`config.mk`:
```
export PLATFORM = asap7
export DESIGN_NAME = wr_ptr_full_ctrl_flat
export DESIGN_NICKNAME = d
export VERILOG_FILES = /design/src/rtl/wr_ptr_full_ctrl_pkg.sv /design/src/rtl/wr_ptr_full_ctrl_if.sv /design/src/rtl/wr_ptr_full_ctrl_rd_2_wr_sync.sv /design/src/rtl/wr_ptr_full_ctrl.sv /design/src/flat_wrapper.sv
export SDC_FILE = /design/constraint.sdc
export NUM_CORES = 1
export LEC_CHECK = 0
export BUFFER_PORTS_ARGS = -buffer_cell BUFx4_ASAP7_75t_R
export CAP_MARGIN = 20
export CORE_UTILIZATION = 45
export CORNER = WC
export DETAILED_ROUTE_END_ITERATION = 16
export GPL_ROUTABILITY_DRIVEN = 0
export PLACE_DENSITY = 0.66
export SYNTH_ARGS = -nofsm -noshare
export SYNTH_HDL_FRONTEND = slang
export SYNTH_SLANG_ARGS = --single-unit
```
`constraint.sdc`:
```
# times in ps, capacitances in fF
create_clock -name wclk -period 1029 [get_ports wclk]
set_input_delay 154.35 -clock wclk [delete_from_list [all_inputs] [get_ports wclk]]
set_output_delay 154.35 -clock wclk [all_outputs]
set_load 1 [all_outputs]
```
`src/rtl/wr_ptr_full_ctrl_pkg.sv`:
```
// Shared async-FIFO pointer types and Gray/binary conversion helpers.
// Used by both the write-side full controller and the read-side empty controller.
// Pure combinational helpers; no state.
package fifo_pkg;

  localparam int FIFO_AW = 9;

  typedef logic [FIFO_AW:0] ptr_t;

  // Generic 32-bit conversions; callers zero-extend/truncate to pointer width.
  // Leading zeros in a Gray value decode to leading zeros in binary, so the
  // truncated result is exact for any narrower pointer.
  function automatic logic [31:0] bin2gray(input logic [31:0] b);
    return b ^ (b >> 1);
  endfunction

  function automatic logic [31:0] gray2bin(input logic [31:0] g);
    logic [31:0] b;
    b[31] = g[31];
    for (int i = 30; i >= 0; i--) begin
      b[i] = b[i+1] ^ g[i];
    end
    return b;
  endfunction

endpackage

```
`src/rtl/wr_ptr_full_ctrl_if.sv`:
```
// Write-domain bus of the async FIFO: producer request, remote read pointer in,
// RAM write strobe/address, exported Gray write pointer and status flags out.
// master = producer/read-domain side, slave = wr_ptr_full_ctrl.
interface wr_ptr_full_ctrl_if
  import fifo_pkg::*;
#(
  parameter int Addr_Width = FIFO_AW
);

  logic                  winc;
  logic [Addr_Width:0]   rptr;
  logic                  wen;
  logic [Addr_Width-1:0] waddr;
  logic [Addr_Width:0]   wptr;
  logic                  wfull;
  logic                  walmost_full;
  logic [Addr_Width:0]   wlevel;
  logic                  woverflow;

  modport master (
    output winc, rptr,
    input  wen, waddr, wptr, wfull, walmost_full, wlevel, woverflow
  );

  modport slave (
    input  winc, rptr,
    output wen, waddr, wptr, wfull, walmost_full, wlevel, woverflow
  );

endinterface

```
`src/rtl/wr_ptr_full_ctrl_rd_2_wr_sync.sv`:
```
// Two-flop synchroniser bringing the Gray read pointer into the write clock.
// Ports: clk/rst (async active-high), i_d (async Gray input), o_q (synchronised).
// Latency: a stable input change appears on o_q after the 2nd clk edge.
module rd_2_wr_sync
  import fifo_pkg::*;
#(
  parameter int Width = FIFO_AW + 1
) (
  input  logic             clk,
  input  logic             rst,
  input  logic [Width-1:0] i_d,
  output logic [Width-1:0] o_q
);

  logic [Width-1:0] r_q1;
  logic [Width-1:0] r_q2;

  // Input is Gray-coded, so at most one bit can be mid-transition per sample.
  always_ff @(posedge clk or posedge rst) begin
    if (rst) begin
      r_q1 <= '0;
      r_q2 <= '0;
    end else begin
      r_q1 <= i_d;
      r_q2 <= r_q1;
    end
  end

  assign o_q = r_q2;

endmodule

```
`src/rtl/wr_ptr_full_ctrl.sv`:
```
// Write-domain pointer/full controller of the async FIFO: binary+Gray write
// pointer, RAM write address/strobe, full, almost-full, level, sticky overflow.
// Ports: wclk, wrst (async active-high), bus (slave): winc, rptr in; wen,
// waddr, wptr, wfull, walmost_full, wlevel, woverflow out. wen is combinational,
// everything else registered. Flags release 3 wclk edges after a read pointer move.
module wr_ptr_full_ctrl
  import fifo_pkg::*;
#(
  parameter int Addr_Width = FIFO_AW,
  parameter int AF_Margin  = 4
) (
  input  logic          wclk,
  input  logic          wrst,
  wr_ptr_full_ctrl_if.slave bus
);

  localparam int                  Depth    = 1 << Addr_Width;
  localparam logic [Addr_Width:0] AfThresh = (Addr_Width + 1)'(Depth - AF_Margin);

  logic [Addr_Width:0] r_wbin;
  logic [Addr_Width:0] r_wptr;
  logic [Addr_Width:0] r_wlevel;
  logic                r_wfull;
  logic                r_walmost_full;
  logic                r_woverflow;

  logic                w_wen;
  logic [Addr_Width:0] w_rptr_s;
  logic [Addr_Width:0] w_rbin_s;
  logic [Addr_Width:0] w_wbin_next;
  logic [Addr_Width:0] w_wgray_next;
  logic [Addr_Width:0] w_full_gray;
  logic [Addr_Width:0] w_level_next;

  rd_2_wr_sync #(
    .Width(Addr_Width + 1)
  ) u_rptr_sync (
    .clk (wclk),
    .rst (wrst),
    .i_d (bus.rptr),
    .o_q (w_rptr_s)
  );

  assign w_wen        = bus.winc & ~r_wfull;
  assign w_wbin_next  = r_wbin + (Addr_Width + 1)'(w_wen);
  assign w_wgray_next = (Addr_Width + 1)'(bin2gray(32'(w_wbin_next)));
  assign w_rbin_s     = (Addr_Width + 1)'(gray2bin(32'(w_rptr_s)));

  // Full when the write pointer is exactly one lap ahead: in Gray that is the
  // synchronised read pointer with its two MSBs inverted.
  assign w_full_gray  = {~w_rptr_s[Addr_Width:Addr_Width-1], w_rptr_s[Addr_Width-2:0]};

  // Modular difference; a stale read pointer only makes this larger, never smaller.
  assign w_level_next = w_wbin_next - w_rbin_s;

  always_ff @(posedge wclk or posedge wrst) begin
    if (wrst) begin
      r_wbin         <= '0;
      r_wptr         <= '0;
      r_wfull        <= 1'b0;
      r_walmost_full <= 1'b0;
      r_wlevel       <= '0;
      r_woverflow    <= 1'b0;
    end else begin
      r_wbin         <= w_wbin_next;
      r_wptr         <= w_wgray_next;
      r_wfull        <= (w_wgray_next == w_full_gray);
      r_walmost_full <= (w_level_next >= AfThresh);
      r_wlevel       <= w_level_next;
      r_woverflow    <= r_woverflow | (bus.winc & r_wfull);
    end
  end

  assign bus.wen          = w_wen;
  assign bus.waddr        = r_wbin[Addr_Width-1:0];
  assign bus.wptr         = r_wptr;
  assign bus.wfull        = r_wfull;
  assign bus.walmost_full = r_walmost_full;
  assign bus.wlevel       = r_wlevel;
  assign bus.woverflow    = r_woverflow;

endmodule
```
`src/flat_wrapper.sv`:
```
// flat-port wrapper written by rule: the top's interface ports become plain ports
module wr_ptr_full_ctrl_flat import fifo_pkg::*;
#(
  parameter int Addr_Width = FIFO_AW,
  parameter int AF_Margin  = 4
)
  (wclk, wrst, bus_winc, bus_rptr, bus_wen, bus_waddr, bus_wptr, bus_wfull, bus_walmost_full, bus_wlevel, bus_woverflow);
  wr_ptr_full_ctrl_if #(.Addr_Width(Addr_Width)) bus_i ();
  input  logic wclk;
  input  logic wrst;
  input wire logic [$bits(bus_i.winc)-1:0] bus_winc;
  input wire logic [$bits(bus_i.rptr)-1:0] bus_rptr;
  output wire logic [$bits(bus_i.wen)-1:0] bus_wen;
  output wire logic [$bits(bus_i.waddr)-1:0] bus_waddr;
  output wire logic [$bits(bus_i.wptr)-1:0] bus_wptr;
  output wire logic [$bits(bus_i.wfull)-1:0] bus_wfull;
  output wire logic [$bits(bus_i.walmost_full)-1:0] bus_walmost_full;
  output wire logic [$bits(bus_i.wlevel)-1:0] bus_wlevel;
  output wire logic [$bits(bus_i.woverflow)-1:0] bus_woverflow;
  assign bus_i.winc = bus_winc;
  assign bus_i.rptr = bus_rptr;
  assign bus_wen = bus_i.wen;
  assign bus_waddr = bus_i.waddr;
  assign bus_wptr = bus_i.wptr;
  assign bus_wfull = bus_i.wfull;
  assign bus_walmost_full = bus_i.walmost_full;
  assign bus_wlevel = bus_i.wlevel;
  assign bus_woverflow = bus_i.woverflow;
  wr_ptr_full_ctrl #(.Addr_Width(Addr_Width), .AF_Margin(AF_Margin)) u_core (.wclk(wclk), .wrst(wrst), .bus(bus_i));
endmodule
```
# Word-level counts from Yosys, hierarchy flattened
# Index checks and enable logic that the tools add are counted.
dict set report totals {
  word_cells 27
  out_inout_bits 33
  input_bits 13
  regBits 53
}
dict set report classes {
  eq_ne 1
  bitwise 15
  magnitude_cmp 1
  add_sub_neg 2
}
# cell n
set ops {}
lappend ops {{adder 10 x 1 -> 10 bit} 1}
lappend ops {{equality test 10 bit} 1}
lappend ops {{>= comparator 10 x 9 -> 1 bit, second input constant} 1}
lappend ops {{subtractor 10 bit} 1}
lappend ops {{XOR 10 x 9 -> 10 bit} 1}
lappend ops {{XOR 1 bit} 9}
lappend ops {{bitwise AND 1 bit} 2}
lappend ops {{inverter 2 bit} 1}
lappend ops {{inverter 1 bit} 1}
lappend ops {{OR 1 bit} 1}

# Logic depth before layout (Yosys ltp)
# Gate-level depths: netlist of the first run.
dict set report logic_depth {
  ltp_word 11
  mapped_depth 15
  ltp_nobuf 14
}

# Modules after synthesis
# From an unflattened synthesis of the first run, not the netlist that was laid out.
dict set report hier_totals {
  hier_cells 281
  hier_area_um2 43.128
}
# module area_per_inst_um2 cells_per_inst n_inst seq_area_each_um2
set modules_own_cells {}
lappend modules_own_cells {wr_ptr_full_ctrl 33.971 239 1 12.131}
lappend modules_own_cells {rd_2_wr_sync 9.156 42 1 7.582}

# Worst setup path after synthesis of the first run
# No wires, ideal clock.
dict set report synth_timing {
  kind {register -> register}
  start {register u_core.u_rptr_sync.r_q2[3], in the netlist u_core.u_rptr_sync.o_q[3]}
  end {register u_core.r_wlevel[8], in the netlist u_core.bus.wlevel[8]}
  arrival_time_ps 789.5
  setup_slack_ps 228.2
  setup_time_ps 11.3
  required_time_ps 1017.7
  path_stages_with_launch 15
  synth_period_minus_slack_ps 800.8
  path_buffers 0
  cell_sequence {DFFASRHQNx1 > XNOR2x2 > XOR2x2 > XNOR2x2 > XNOR2x2 > OR2x2 > FAx1 > MAJx2 > AO21x1 > OR2x2 > OA211x2 > OA211x2 > OA21x2 > OR4x1 > AND2x2}
}
dict set report synth_via {
  elab_chain_cells 5
}
# element line_no
set synth_lines {}
lappend synth_lines {{start: declaration} wr_ptr_full_ctrl_rd_2_wr_sync.sv:16} ;# logic [Width-1:0] r_q2;
lappend synth_lines {{start signal: assignment} wr_ptr_full_ctrl_rd_2_wr_sync.sv:25} ;# r_q2 <= r_q1;
lappend synth_lines {{XOR 1 bit (*)} wr_ptr_full_ctrl_pkg.sv:21} ;# b[i] = b[i+1] ^ g[i];
lappend synth_lines {{XOR 1 bit (3 in series)} wr_ptr_full_ctrl_pkg.sv:21}
lappend synth_lines {{subtractor 10 bit (*)} wr_ptr_full_ctrl.sv:54} ;# assign w_level_next = w_wbin_next - w_rbin_s;
lappend synth_lines {{net u_core.w_level_next[8]} wr_ptr_full_ctrl.sv:33} ;# logic [Addr_Width:0] w_level_next;
lappend synth_lines {{end signal: assignment} wr_ptr_full_ctrl.sv:69} ;# r_wlevel <= w_level_next;
lappend synth_lines {{end: declaration} wr_ptr_full_ctrl.sv:22} ;# logic [Addr_Width:0] r_wlevel;
# The timed path passes the listed nets; every way through them passes the cells marked *.

# Worst setup path after layout of the first run
dict set report layout_timing {
  start {register u_core.u_rptr_sync.r_q2[2], in the netlist u_core.u_rptr_sync.o_q[2]}
  end {register u_core.r_wlevel[8], in the netlist u_core.bus.wlevel[8]}
}
dict set report layout_via {
  elab_chain_cells 4
}
# element line_no
set layout_lines {}
lappend layout_lines {{XOR 1 bit (*)} wr_ptr_full_ctrl_pkg.sv:21}
lappend layout_lines {{XOR 1 bit (2 in series)} wr_ptr_full_ctrl_pkg.sv:21}
lappend layout_lines {{subtractor 10 bit (*)} wr_ptr_full_ctrl.sv:54}
lappend layout_lines {{net u_core.w_level_next[8]} wr_ptr_full_ctrl.sv:33}
# Marks and branches as above.

==> metrics.cfg, run 1 <==
[status]
outcome=finished clean

[sta]
post-route-min-period_ps=838
finalSetupTns_ps=0
hold_viol_final=0
fin_ws_ps=191
rsz0062_at_grt=false
drv_slew=0
fmax_mhz=1190
post-route-period-util_pct=81.4
relSlewSlack_pct=27.5
skew_ps=12.2
finalHoldWorstSlack_ps=64.4
setup_viol=0
worst_pin_slew_ps=232

[floorplan]
num_rows=36
design.core.area_um2=96.1
start_util_pct=46.0
dieHeight_um=11.9
dieArea_um2=142
io-pin-count=46
die_w_um=11.9

[logic_synthesis]
synth_compound_area_share_pct=10.5
yosysWarnings=1
synth-simple-area-share_pct=14.1
synthFlopType=DFFASRHQNx1
synth.top_cell.area_share_pct=44.6
synth_comb_area_leader=XOR/XNOR gates
synthAdderAreaFrac_pct=1.06
avgSynthCellArea_um2=0.156
synth_top_cell_by_area=DFFASRHQNx1
yosysSeqAreaShare_pct=44.6
synth_commonest_cells=52 x DFFASRHQNx1, 50 x INVx1, 50 x XNOR2x2, 18 x AND2x2
yosysMostFrequentCell=DFFASRHQNx1
synth.area.top_cells=DFFASRHQNx1 45%, XNOR2x2 18%, INVx1 4.9%
synth_async_sr_flop_share_pct=100
netlist_area_um2=44.2
synth_xor_area_share_pct=22.6
syn_inst=283
synth_cell_types=39
yosys_register_bits=52

[cells_and_area]
seq_area_um2=19.7
fill_cells=516
multiInputGateArea_um2=21.4
syn_to_final_growth_pct=21.0
antennaDiodeCount=0
drive_gt1_share_pct=42.2
nNetsFinal=397

[critical_path]
cp-start-kind=register
r2r_slack_ps=191
cp_max_fo=5
crit_top_cell=XNOR2x2
slowest_delay_ps=131
critPathArrivalTime_ps=931
cpMaxStageDelayCell=DFFASRHQNx1
path_class=register to register
reg2reg_depth=14
path_cells=XNOR2x2 -> XOR2x2 -> XNOR2x2 -> XNOR2x2 -> OR2x2 -> FAx1 -> MAJx2 -> AO21x1 -> OR2x2 -> OA211x2 -> OA211x2 -> OA21x2 -> OR4x1 -> AND2x2
cp.required_ps=1123
cp-end-kind=register
r2r-start=u_core.u_rptr_sync.o_q[2]
r2r_end=u_core.bus.wlevel[8]

[placed_design]
pre_cts_ws_ps=197
port_buffers=45
dp_hpwl_um=571

[grt]
busiest_layer=M2
grt_pass1_wl_um=1160
grt_max_degree=36
grt.overflow.total=0
grt_use_total_pct=6.48
grt_pass1_vias=2537
grt_use_m4_pct=2.31
grt_use_m2_pct=14.1
use_m3_pct=13.3

[drt]
vias=2606
drc=0
drtAntennaViolNets=0
detail_route.iter0.violations=29
drt-total-wl_um=693
via_per_inst=5.71
wire_per_inst_um=1.52
drt_pass1_iterations=4

[power]
internal-power_mw=0.185
p_sw_mw=0.106
clockPowerShare_pct=7.6
peakVddDrop_v=0.00185
leakagePower_nw=474
swShare_pct=36.2
p_per_area_nw_per_um2=5440
pwr-share-comb_pct=65.1
p_seq_share_pct=27.2

[hold_path]
min_path_cells=1
worstHoldStart=u_core.u_rptr_sync.r_q1[8]
hold_end=u_core.u_rptr_sync.o_q[8]
holdCritPathClass=register to register

[clocking]
path_clk_slew_ps=70
cts_tree=built
cts_buffers=5
cts.hold.buffers_added=0
cts.path.max_buffers=2
worstSkewPairLatency_ps=89
htreeDepth=2
root_buffer=BUFx2
cts_resized=0
post-cts-setup-buffers=0
cts.sinks=52

[job]
maxCapViolations=0

## registers in the layout, indices dropped and copies added (netlist names)
name,cells
u_core.u_rptr_sync.r_q1,10
u_core.u_rptr_sync.o_q,10
u_core.bus.wptr,9
u_core.bus.wfull,1
u_core.r_wbin,10
u_core.bus.wlevel,10
u_core.bus.woverflow,1
u_core.bus.walmost_full,1
## per-stage QoR
| stage | area (µm²) | instances | total power, mW | util, % |
|---|---|---|---|---|
| floorplan | 46.5 | 334 | 0.232 | - |
| global placement | 52.8 | 448 | 0.270 | 55.0 |
| detailed placement | 52.8 | 448 | 0.272 | 55.0 |
| CTS | 53.5 | 456 | 0.293 | 55.7 |
| global route | 53.5 | 456 | 0.304 | 55.7 |
| finish | 53.5 | 456 | 0.291 | 55.7 |
## kinds of logic after synthesis
| family | Yosys count |
|---|---|
| AOI/OAI and AO/OA | 35 |
| xor gates and xnor gates | 62 |
| adders and majority gates | 3 |
| buffers and inverters | 62 |
| DFF | 52 |
| other | 1 |
| and+or+nand+nor | 68 |
## routing by layer
metal	routed length, µm	part of all wire [%]
M3	351	51
M6	0	0
M5	24	3.5
M4	56	8.1
M7	0	0
M2	261	38
## layout by cell type (no fill, tap or decap), types with 2 or more instances in the layout
cell type,n
AND4x1,4
XNOR2x1,3
OAI21x1,4
AO211x2,3
AO21x1,7
OR2x2,5
AO221x1,3
AND3x1,7
AOI21x1,2
XOR2x2,9
BUFx2,6
OA21x2,4
DFFASRHQNx1,52
AND2x2,18
AO31x2,2
OR3x1,6
NOR2x1,9
OA211x2,3
INVx2,8
INVx1,49
OR4x1,8
OAI22x1,3
NAND2x1,7
MAJx2,2
XNOR2x2,50
TIEHIx1,52
BUFx4,45
## power groups by stage
| stage | sequential [mW] | clock, mW | combinational (mW) |
|---|---|---|---|
| 6_report | 0.0794 | 0.0222 | 0.190 |
| 5_1_grt | 0.0807 | 0.0241 | 0.199 |
| 4_1_cts | 0.0794 | 0.0230 | 0.191 |
| 3_5_place_dp | 0.0808 | 0 | 0.191 |
| 3_3_place_gp | 0.0807 | 0 | 0.189 |
| 2_1_floorplan | 0.0774 | 0 | 0.154 |
## area by class of cell
class	instances	share of cell area, %
Clock buffer	6	1.01
Multi-Input combinational cell	168	39.9
Inverter	58	5.04
Tie cell	52	4.25
Sequential cell	52	36.8
Clock inverter	2	0.327
Timing Repair Buffer	46	8.72
Tap cell	72	3.92
## worst max path at each step
stage | from | end | slack, ps | cells past startpoint
floorplan | u_core.u_rptr_sync.o_q[3] | u_core.bus.wlevel[8] | 228 | 14
global placement | u_core.u_rptr_sync.o_q[2] | u_core.bus.wlevel[8] | 205 | 14
detailed placement | u_core.u_rptr_sync.o_q[2] | u_core.bus.wlevel[8] | 197 | 14
CTS | u_core.u_rptr_sync.o_q[2] | u_core.bus.wlevel[8] | 190 | 14
global route | u_core.u_rptr_sync.o_q[6] | u_core.bus.walmost_full | 166 | 14
finish | u_core.u_rptr_sync.o_q[2] | u_core.bus.wlevel[8] | 191 | 14
## worst max-delay path, delay by kind of cell, from the launching register on
kind / cells / cell delay [ps]
AND/OR/NAND/NOR: 4 / 167
XOR/XNOR: 4 / 244
adder cells (fa/ha/maj): 2 / 111
AO/OA/AOI/OAI: 4 / 191
flip-flops: 1 / 131
(Power assumes the default switching activity.)
==> run 2, diff against run 1 <==
- PLACE_DENSITY: 0.66 -> 0.69
- clock period: 1029 -> 760 ps (I/O delays scaled with it)
==> metrics.cfg, run 2 (same netlist as run 1, synthesis figures left out) <==
[status]
outcome=complete, but fails checks  ; was finished clean
violations=setup timing

[drt]
via_per_inst=5.65  ; was 5.71
vias=2684  ; was 2606
drtAntennaViolNets=0  ; unchanged
drt-total-wl_um=679  ; was 693 µm
wl_m4_um=54  ; was 56 µm
drt_pass1_iterations=4  ; unchanged
m2_length_um=258  ; was 261 µm
wire_per_inst_um=1.43  ; was 1.52 µm
top_layer=M5  ; unchanged
detail_route.iter0.violations=28  ; was 29
routed-wl-m3_um=342  ; was 351 µm
drc=0  ; unchanged

[hold_path]
holdCritPathClass=input pin to register  ; was register to register
min_path_cells=1  ; unchanged
hold_end=u_core.u_rptr_sync.r_q1[7]  ; was u_core.u_rptr_sync.o_q[8]
worstHoldStart=bus_rptr[7]  ; was u_core.u_rptr_sync.r_q1[8]

[clocking]
root_buffer=BUFx2  ; unchanged
htreeDepth=2  ; unchanged
cts_tree=built  ; unchanged
cts.hold.buffers_added=0  ; unchanged
cts.path.max_buffers=2  ; unchanged
worstSkewPairLatency_ps=88  ; was 89 ps
cts_buffers=5  ; unchanged
cts.sinks=52  ; unchanged
path_clk_slew_ps=70  ; about the same

[cells_and_area]
syn_to_final_growth_pct=24.2  ; was 21.0%
drive_gt1_share_pct=44.9  ; was 42.2%
mostFrequentLayoutCells=52 x DFFASRHQNx1, 52 x TIEHIx1, 50 x XNOR2x2, 49 x INVx1, 45 x BUFx4  ; unchanged
fill_cells=502  ; was 516
nNetsFinal=416  ; was 397
final_cells=475  ; was 456
antennaDiodeCount=0  ; unchanged

[power]
leakagePower_nw=492  ; was 474 nW
peakVddDrop_v=0.00235  ; was 0.00185 V
p_per_area_nw_per_um2=7250  ; was 5440 nW/µm²
total_power_mw=0.398  ; was 0.291 mW

[grt]
grt_pass1_vias=2617  ; was 2537
grt_max_degree=30  ; was 36
grt_use_total_pct=6.39  ; was 6.48%
grt_pass1_wl_um=1160  ; about the same
grt.overflow.total=0  ; unchanged

[sta]
relSlewSlack_pct=40.4  ; was 27.5%
fmax_mhz=1300  ; was 1190 MHz
finalHoldWorstSlack_ps=24.9  ; was 64.4 ps
setup_viol=2  ; was 0
post-route-min-period_ps=767  ; was 838 ps
hold_viol_final=0  ; unchanged
rsz0062_at_grt=true  ; was false
drv_slew=0  ; unchanged
post-route-period-util_pct=101  ; was 81.4%
skew_ps=10.3  ; was 12.2 ps
fin_ws_ps=-6.84  ; was 191 ps
worst_pin_slew_ps=191  ; was 232 ps

[placed_design]
port_buffers=45  ; unchanged
dp_hpwl_um=573  ; was 571 µm
dp_cells=464  ; was 448

[floorplan]
die_w_um=11.9  ; unchanged
start_util_pct=46.0  ; unchanged
num_rows=36  ; unchanged
dieHeight_um=11.9  ; unchanged
dieArea_um2=142  ; unchanged
design.core.area_um2=96.1  ; unchanged
io-pin-count=46  ; unchanged

[critical_path]
cp.required_ps=849  ; was 1123 ps
path_class=register to register  ; unchanged
cp_max_fo=4  ; was 5
cp-end-kind=register  ; unchanged
r2r_end=u_core.bus.wlevel[8]  ; unchanged
critPathArrivalTime_ps=856  ; was 931 ps
cp-start-kind=register  ; unchanged
reg2reg_depth=14  ; unchanged
r2r_slack_ps=-7  ; was 191 ps
r2r-start=u_core.u_rptr_sync.o_q[7]  ; was u_core.u_rptr_sync.o_q[2]

[job]
maxCapViolations=0  ; unchanged

[run 2: changes by cell type in the layout (fill, tap and decap cells not counted), sizes merged]
cell	before	now
BUF	52	71
[run 2: routing by layer]
layer  vias up  GRT usage (%)
M2        1476           13.4
M6           0              0
M1        1069              -
M5           0           1.89
M4          30           2.28
M3         109           13.5
M7           -              0
[run 2: worst max-delay path by stage]
stage               cells after the start  slack [ps]                   end                      start
floorplan                              14         -35  u_core.bus.wlevel[8]  u_core.u_rptr_sync.o_q[3]
global placement                       14        -0.3  u_core.bus.wlevel[8]  u_core.u_rptr_sync.o_q[9]
detailed placement                     14          -8  u_core.bus.wlevel[8]  u_core.u_rptr_sync.o_q[8]
CTS                                    14          -8  u_core.bus.wlevel[8]  u_core.u_rptr_sync.o_q[8]
global route                           14         -29  u_core.bus.wlevel[8]  u_core.u_rptr_sync.o_q[8]
finish                                 14          -7  u_core.bus.wlevel[8]  u_core.u_rptr_sync.o_q[7]
[run 2: where the power goes]
group          internal (mW)  switching, mW
clock network         0.0101         0.0195
logic                  0.152          0.112
registers             0.0925         0.0120
[run 2: per-stage QoR]
step	setup TNS, ps	worst slack, ps	instance area (µm²)	util [%]
after floorplan	-66.7	-34.9	46.5	-
after global placement	-0.296	-0.296	54.0	56.2
after detailed placement	-11.8	-7.77	54.0	56.2
after CTS	-13.0	-8.38	54.8	57.1
after global routing	-54.5	-28.9	54.9	57.2
final	-9.87	-6.84	54.9	57.2
[run 2: layout make-up]
class	count	area (µm²)	area share [%]
clock buffer	6	0.539	0.982
timing repair buffer	65	6.05	11.0
tap	72	2.10	3.82
inverter	58	2.70	4.91
multi-input combinational	168	21.4	38.9
sequential	52	19.7	35.9
clock inverter	2	0.175	0.319
tie	52	2.27	4.14
[run 2: critical path: stages (launching register included)]
cell         delay (ps)
DFFASRHQNx1         111
XOR2x2               63
XNOR2x2              59
XNOR2x2              49
XNOR2x2              45
OR2x2                28
FAx1                 35
MAJx2                51
AO21x1               30
OR2x2                36
OA211x2              58
OA211x2              60
OA21x2               41
OR4x1                66
AND2x2               35
[run 2: repair_timing]
action | 4_1_cts | 5_1_grt
gates resized for setup | 0 | 0
setup buffers | 2 | 1
pin swaps | 7 | 0
setup endpoints to repair | 2 | 2
==> run 3, diff against run 2 <==
- ABC_AREA: unset -> 1
==> metrics.cfg, run 3 <==
[grt]
grt_pass1_vias=3007  ; was 2617
grt.overflow.total=0  ; unchanged
grt_max_degree=28  ; was 30
grt_use_total_pct=6.73  ; was 6.39%
grt_pass1_wl_um=1300  ; was 1160 µm

[critical_path]
cp.required_ps=828  ; was 849 ps
cp_max_fo=6  ; was 4
path_class=register to register  ; unchanged
critPathArrivalTime_ps=908  ; was 856 ps
cp-end-kind=register  ; unchanged
reg2reg_depth=23  ; was 14
r2r-start=u_core.u_rptr_sync.o_q[8]  ; was u_core.u_rptr_sync.o_q[7]
r2r_end=u_core.bus.walmost_full  ; was u_core.bus.wlevel[8]
cp-start-kind=register  ; unchanged
r2r_slack_ps=-80  ; was -7 ps

[logic_synthesis]
yosysSeqAreaShare_pct=44.0  ; was 44.6%
synth_commonest_cells=75 x INVx1, 52 x DFFASRHQNx1, 30 x AOI21x1, 26 x XOR2x2, 25 x OAI21x1  ; was 52 x DFFASRHQNx1, 50 x INVx1, 50 x XNOR2x2, 18 x AND2x2
yosysMostFrequentCell=INVx1  ; was DFFASRHQNx1
syn_inst=318  ; was 283
netlist_area_um2=44.8  ; was 44.2 µm²
yosysWarnings=1  ; unchanged
synthFlopType=DFFASRHQNx1  ; unchanged
synth_async_sr_flop_share_pct=100  ; unchanged
synth_cell_types=29  ; was 39
synth.top_cell.area_share_pct=44.0  ; was 44.6%
synth_top_cell_by_area=DFFASRHQNx1  ; unchanged
avgSynthCellArea_um2=0.141  ; was 0.156 µm²
yosys_register_bits=52  ; unchanged
synth.area.top_cells=DFFASRHQNx1 44%, XOR2x2 9.3%, AOI21x1 7.8%  ; was DFFASRHQNx1 45%, XNOR2x2 18%, INVx1 4.9%

[placed_design]
dp_cells=530  ; was 464
dp_hpwl_um=597  ; was 573 µm
port_buffers=45  ; unchanged

[floorplan]
die_w_um=12.0  ; was 11.9 µm
io-pin-count=46  ; unchanged
dieArea_um2=143  ; was 142 µm²
dieHeight_um=12.0  ; was 11.9 µm
num_rows=36  ; unchanged
start_util_pct=46.3  ; was 46.0%
design.core.area_um2=96.6  ; was 96.1 µm²

[cells_and_area]
syn_to_final_growth_pct=31.9  ; was 24.2%
final_cells=556  ; was 475
final_common_cell=INVx1
antennaDiodeCount=0  ; unchanged
mostFrequentLayoutCells=73 x INVx1, 61 x BUFx2, 52 x DFFASRHQNx1, 52 x TIEHIx1, 45 x BUFx4  ; was 52 x DFFASRHQNx1, 52 x TIEHIx1, 50 x XNOR2x2, 49 x INVx1, 45 x BUFx4
drive_gt1_share_pct=37.8  ; was 44.9%
nNetsFinal=497  ; was 416

[job]
maxCapViolations=0  ; unchanged

[clocking]
cts.sinks=52  ; unchanged
root_buffer=BUFx2  ; unchanged
path_clk_slew_ps=70  ; about the same
cts_tree=built  ; unchanged
cts.path.max_buffers=2  ; unchanged
worstSkewPairLatency_ps=87  ; was 88 ps
cts_buffers=5  ; unchanged
htreeDepth=2  ; unchanged

[drt]
detail_route.iter0.violations=37  ; was 28
drc=0  ; unchanged
drtAntennaViolNets=0  ; unchanged
wire_per_inst_um=1.32  ; was 1.43 µm
via_per_inst=5.44  ; was 5.65
drt-total-wl_um=732  ; was 679 µm
drt_pass1_iterations=3  ; was 4
vias=3027  ; was 2684

[sta]
post-route-min-period_ps=840  ; was 767 ps
rsz0062_at_grt=true  ; unchanged
post-route-period-util_pct=111  ; was 101%
hold_viol_final=0  ; unchanged
drv_slew=0  ; unchanged
worst_pin_slew_ps=177  ; was 191 ps
fin_ws_ps=-80.3  ; was -6.84 ps
skew_ps=9.11  ; was 10.3 ps
setup_viol=8  ; was 2
fmax_mhz=1190  ; was 1300 MHz
relSlewSlack_pct=44.8  ; was 40.4%

[hold_path]
min_path_cells=1  ; unchanged
hold_end=u_core.u_rptr_sync.r_q1[4]  ; was u_core.u_rptr_sync.r_q1[7]
holdCritPathClass=input pin to register  ; unchanged
worstHoldStart=bus_rptr[4]  ; was bus_rptr[7]

[power]
peakVddDrop_v=0.00182  ; was 0.00235 V
leakagePower_nw=552  ; was 492 nW
total_power_mw=0.343  ; was 0.398 mW
p_per_area_nw_per_um2=5810  ; was 7250 nW/µm²

[status]
outcome=complete, but fails checks  ; unchanged
violations=setup timing  ; unchanged

-- run 3: worst max path at each step --
| stage | start | endpoint | cells after the start |
|---|---|---|---|
| after detailed placement | u_core.u_rptr_sync.o_q[8] | u_core.bus.walmost_full | 21 |
| after global routing | u_core.u_rptr_sync.o_q[8] | u_core.bus.walmost_full | 23 |
| after global placement | u_core.u_rptr_sync.o_q[8] | u_core.bus.walmost_full | 21 |
| after CTS | u_core.u_rptr_sync.o_q[9] | u_core.bus.walmost_full | 22 |
| final | u_core.u_rptr_sync.o_q[8] | u_core.bus.walmost_full | 23 |
| after floorplan | u_core.u_rptr_sync.o_q[9] | u_core.bus.walmost_full | 23 |
-- run 3: worst max-delay path, stage by stage (launching register included) --
cell and delay, ps:
DFFASRHQNx1 108, BUFx6f 38, XOR2x2 64, NAND2x2 20, AOI21x1 33, INVx2 20
AOI21x1 27, OAI21x1 32, AOI21x1 36, OAI21x1 44, AOI21x1 34, INVx2 21
AOI21x1 25, OAI21x1 27, FAx1 44, INVx1 47, NAND2x1 28, AOI21x1 23
AOI21x1 27, XNOR2x1 39, NAND2x1 21, NOR3x1 26, NAND2x2 20, NAND2x2 15
-- run 3: through the flow --
stage / cell area [µm²] / TNS (ps) / hold slack (ps) / setup slack [ps] / utilization, %
6_report: 59.0 / -271 / 24.9 / -80.3 / 61.1
3_3_place_gp: 56.8 / -218 / 67.3 / -82.8 / 58.8
5_1_grt: 59.0 / -550 / 13.3 / -120 / 61.1
2_1_floorplan: 47.0 / -123 / 67.2 / -84.7 / -
4_1_cts: 58.7 / -241 / 21.9 / -74.1 / 60.8
3_5_place_dp: 56.8 / -326 / 68.2 / -101 / 58.8
-- run 3: where the power goes --
group / leakage [nW] / internal (mW) / total [mW] / switching [mW]
clock: 11.0 / 0.0111 / 0.0303 / 0.0191
sequential: 129 / 0.0863 / 0.0950 / 0.00857
combinational: 411 / 0.118 / 0.218 / 0.0994
-- run 3: area by class of cell --
cell class	count	area, µm²
clock inverters	1	0.0729
clock buffers	7	0.642
fillers	555	37.5
well taps	72	2.10
repair buffers	113	9.80
tie cells	52	2.27
flip-flops and latches	52	19.7
inverters	80	3.60
multi-input cells	179	20.8
-- run 3: cells by family after synthesis --
family | share of synthesized area, %
xor gates and xnor gates | 11.6
buffers and inverters | 9.28
AOI/OAI and AO/OA | 16.2
DFF | 44.0
adders and majority gates | 0.749
and+or+nand+nor | 18.1
other | 0.0977
-- run 3: routing by layer --
metal  routed length (µm)  global-route usage, %  share of wire (%)  vias up
M3                    371                   13.7                 51      133
M5                     25                   2.06                3.4        0
M2                    278                   15.1                 38     1645
M4                     56                   1.99                7.7       25
M1                      -                      -                  -     1224
M7                      0                      0                  0        -
M6                      0                      0                  0        0
-- run 3: timing repair --
action                     in CTS  in global routing
setup endpoints to repair       9                  9
gates resized for setup         7                  2
hold buffers                    0                  0
pin swaps                      12                  5
setup buffers                  15                  4
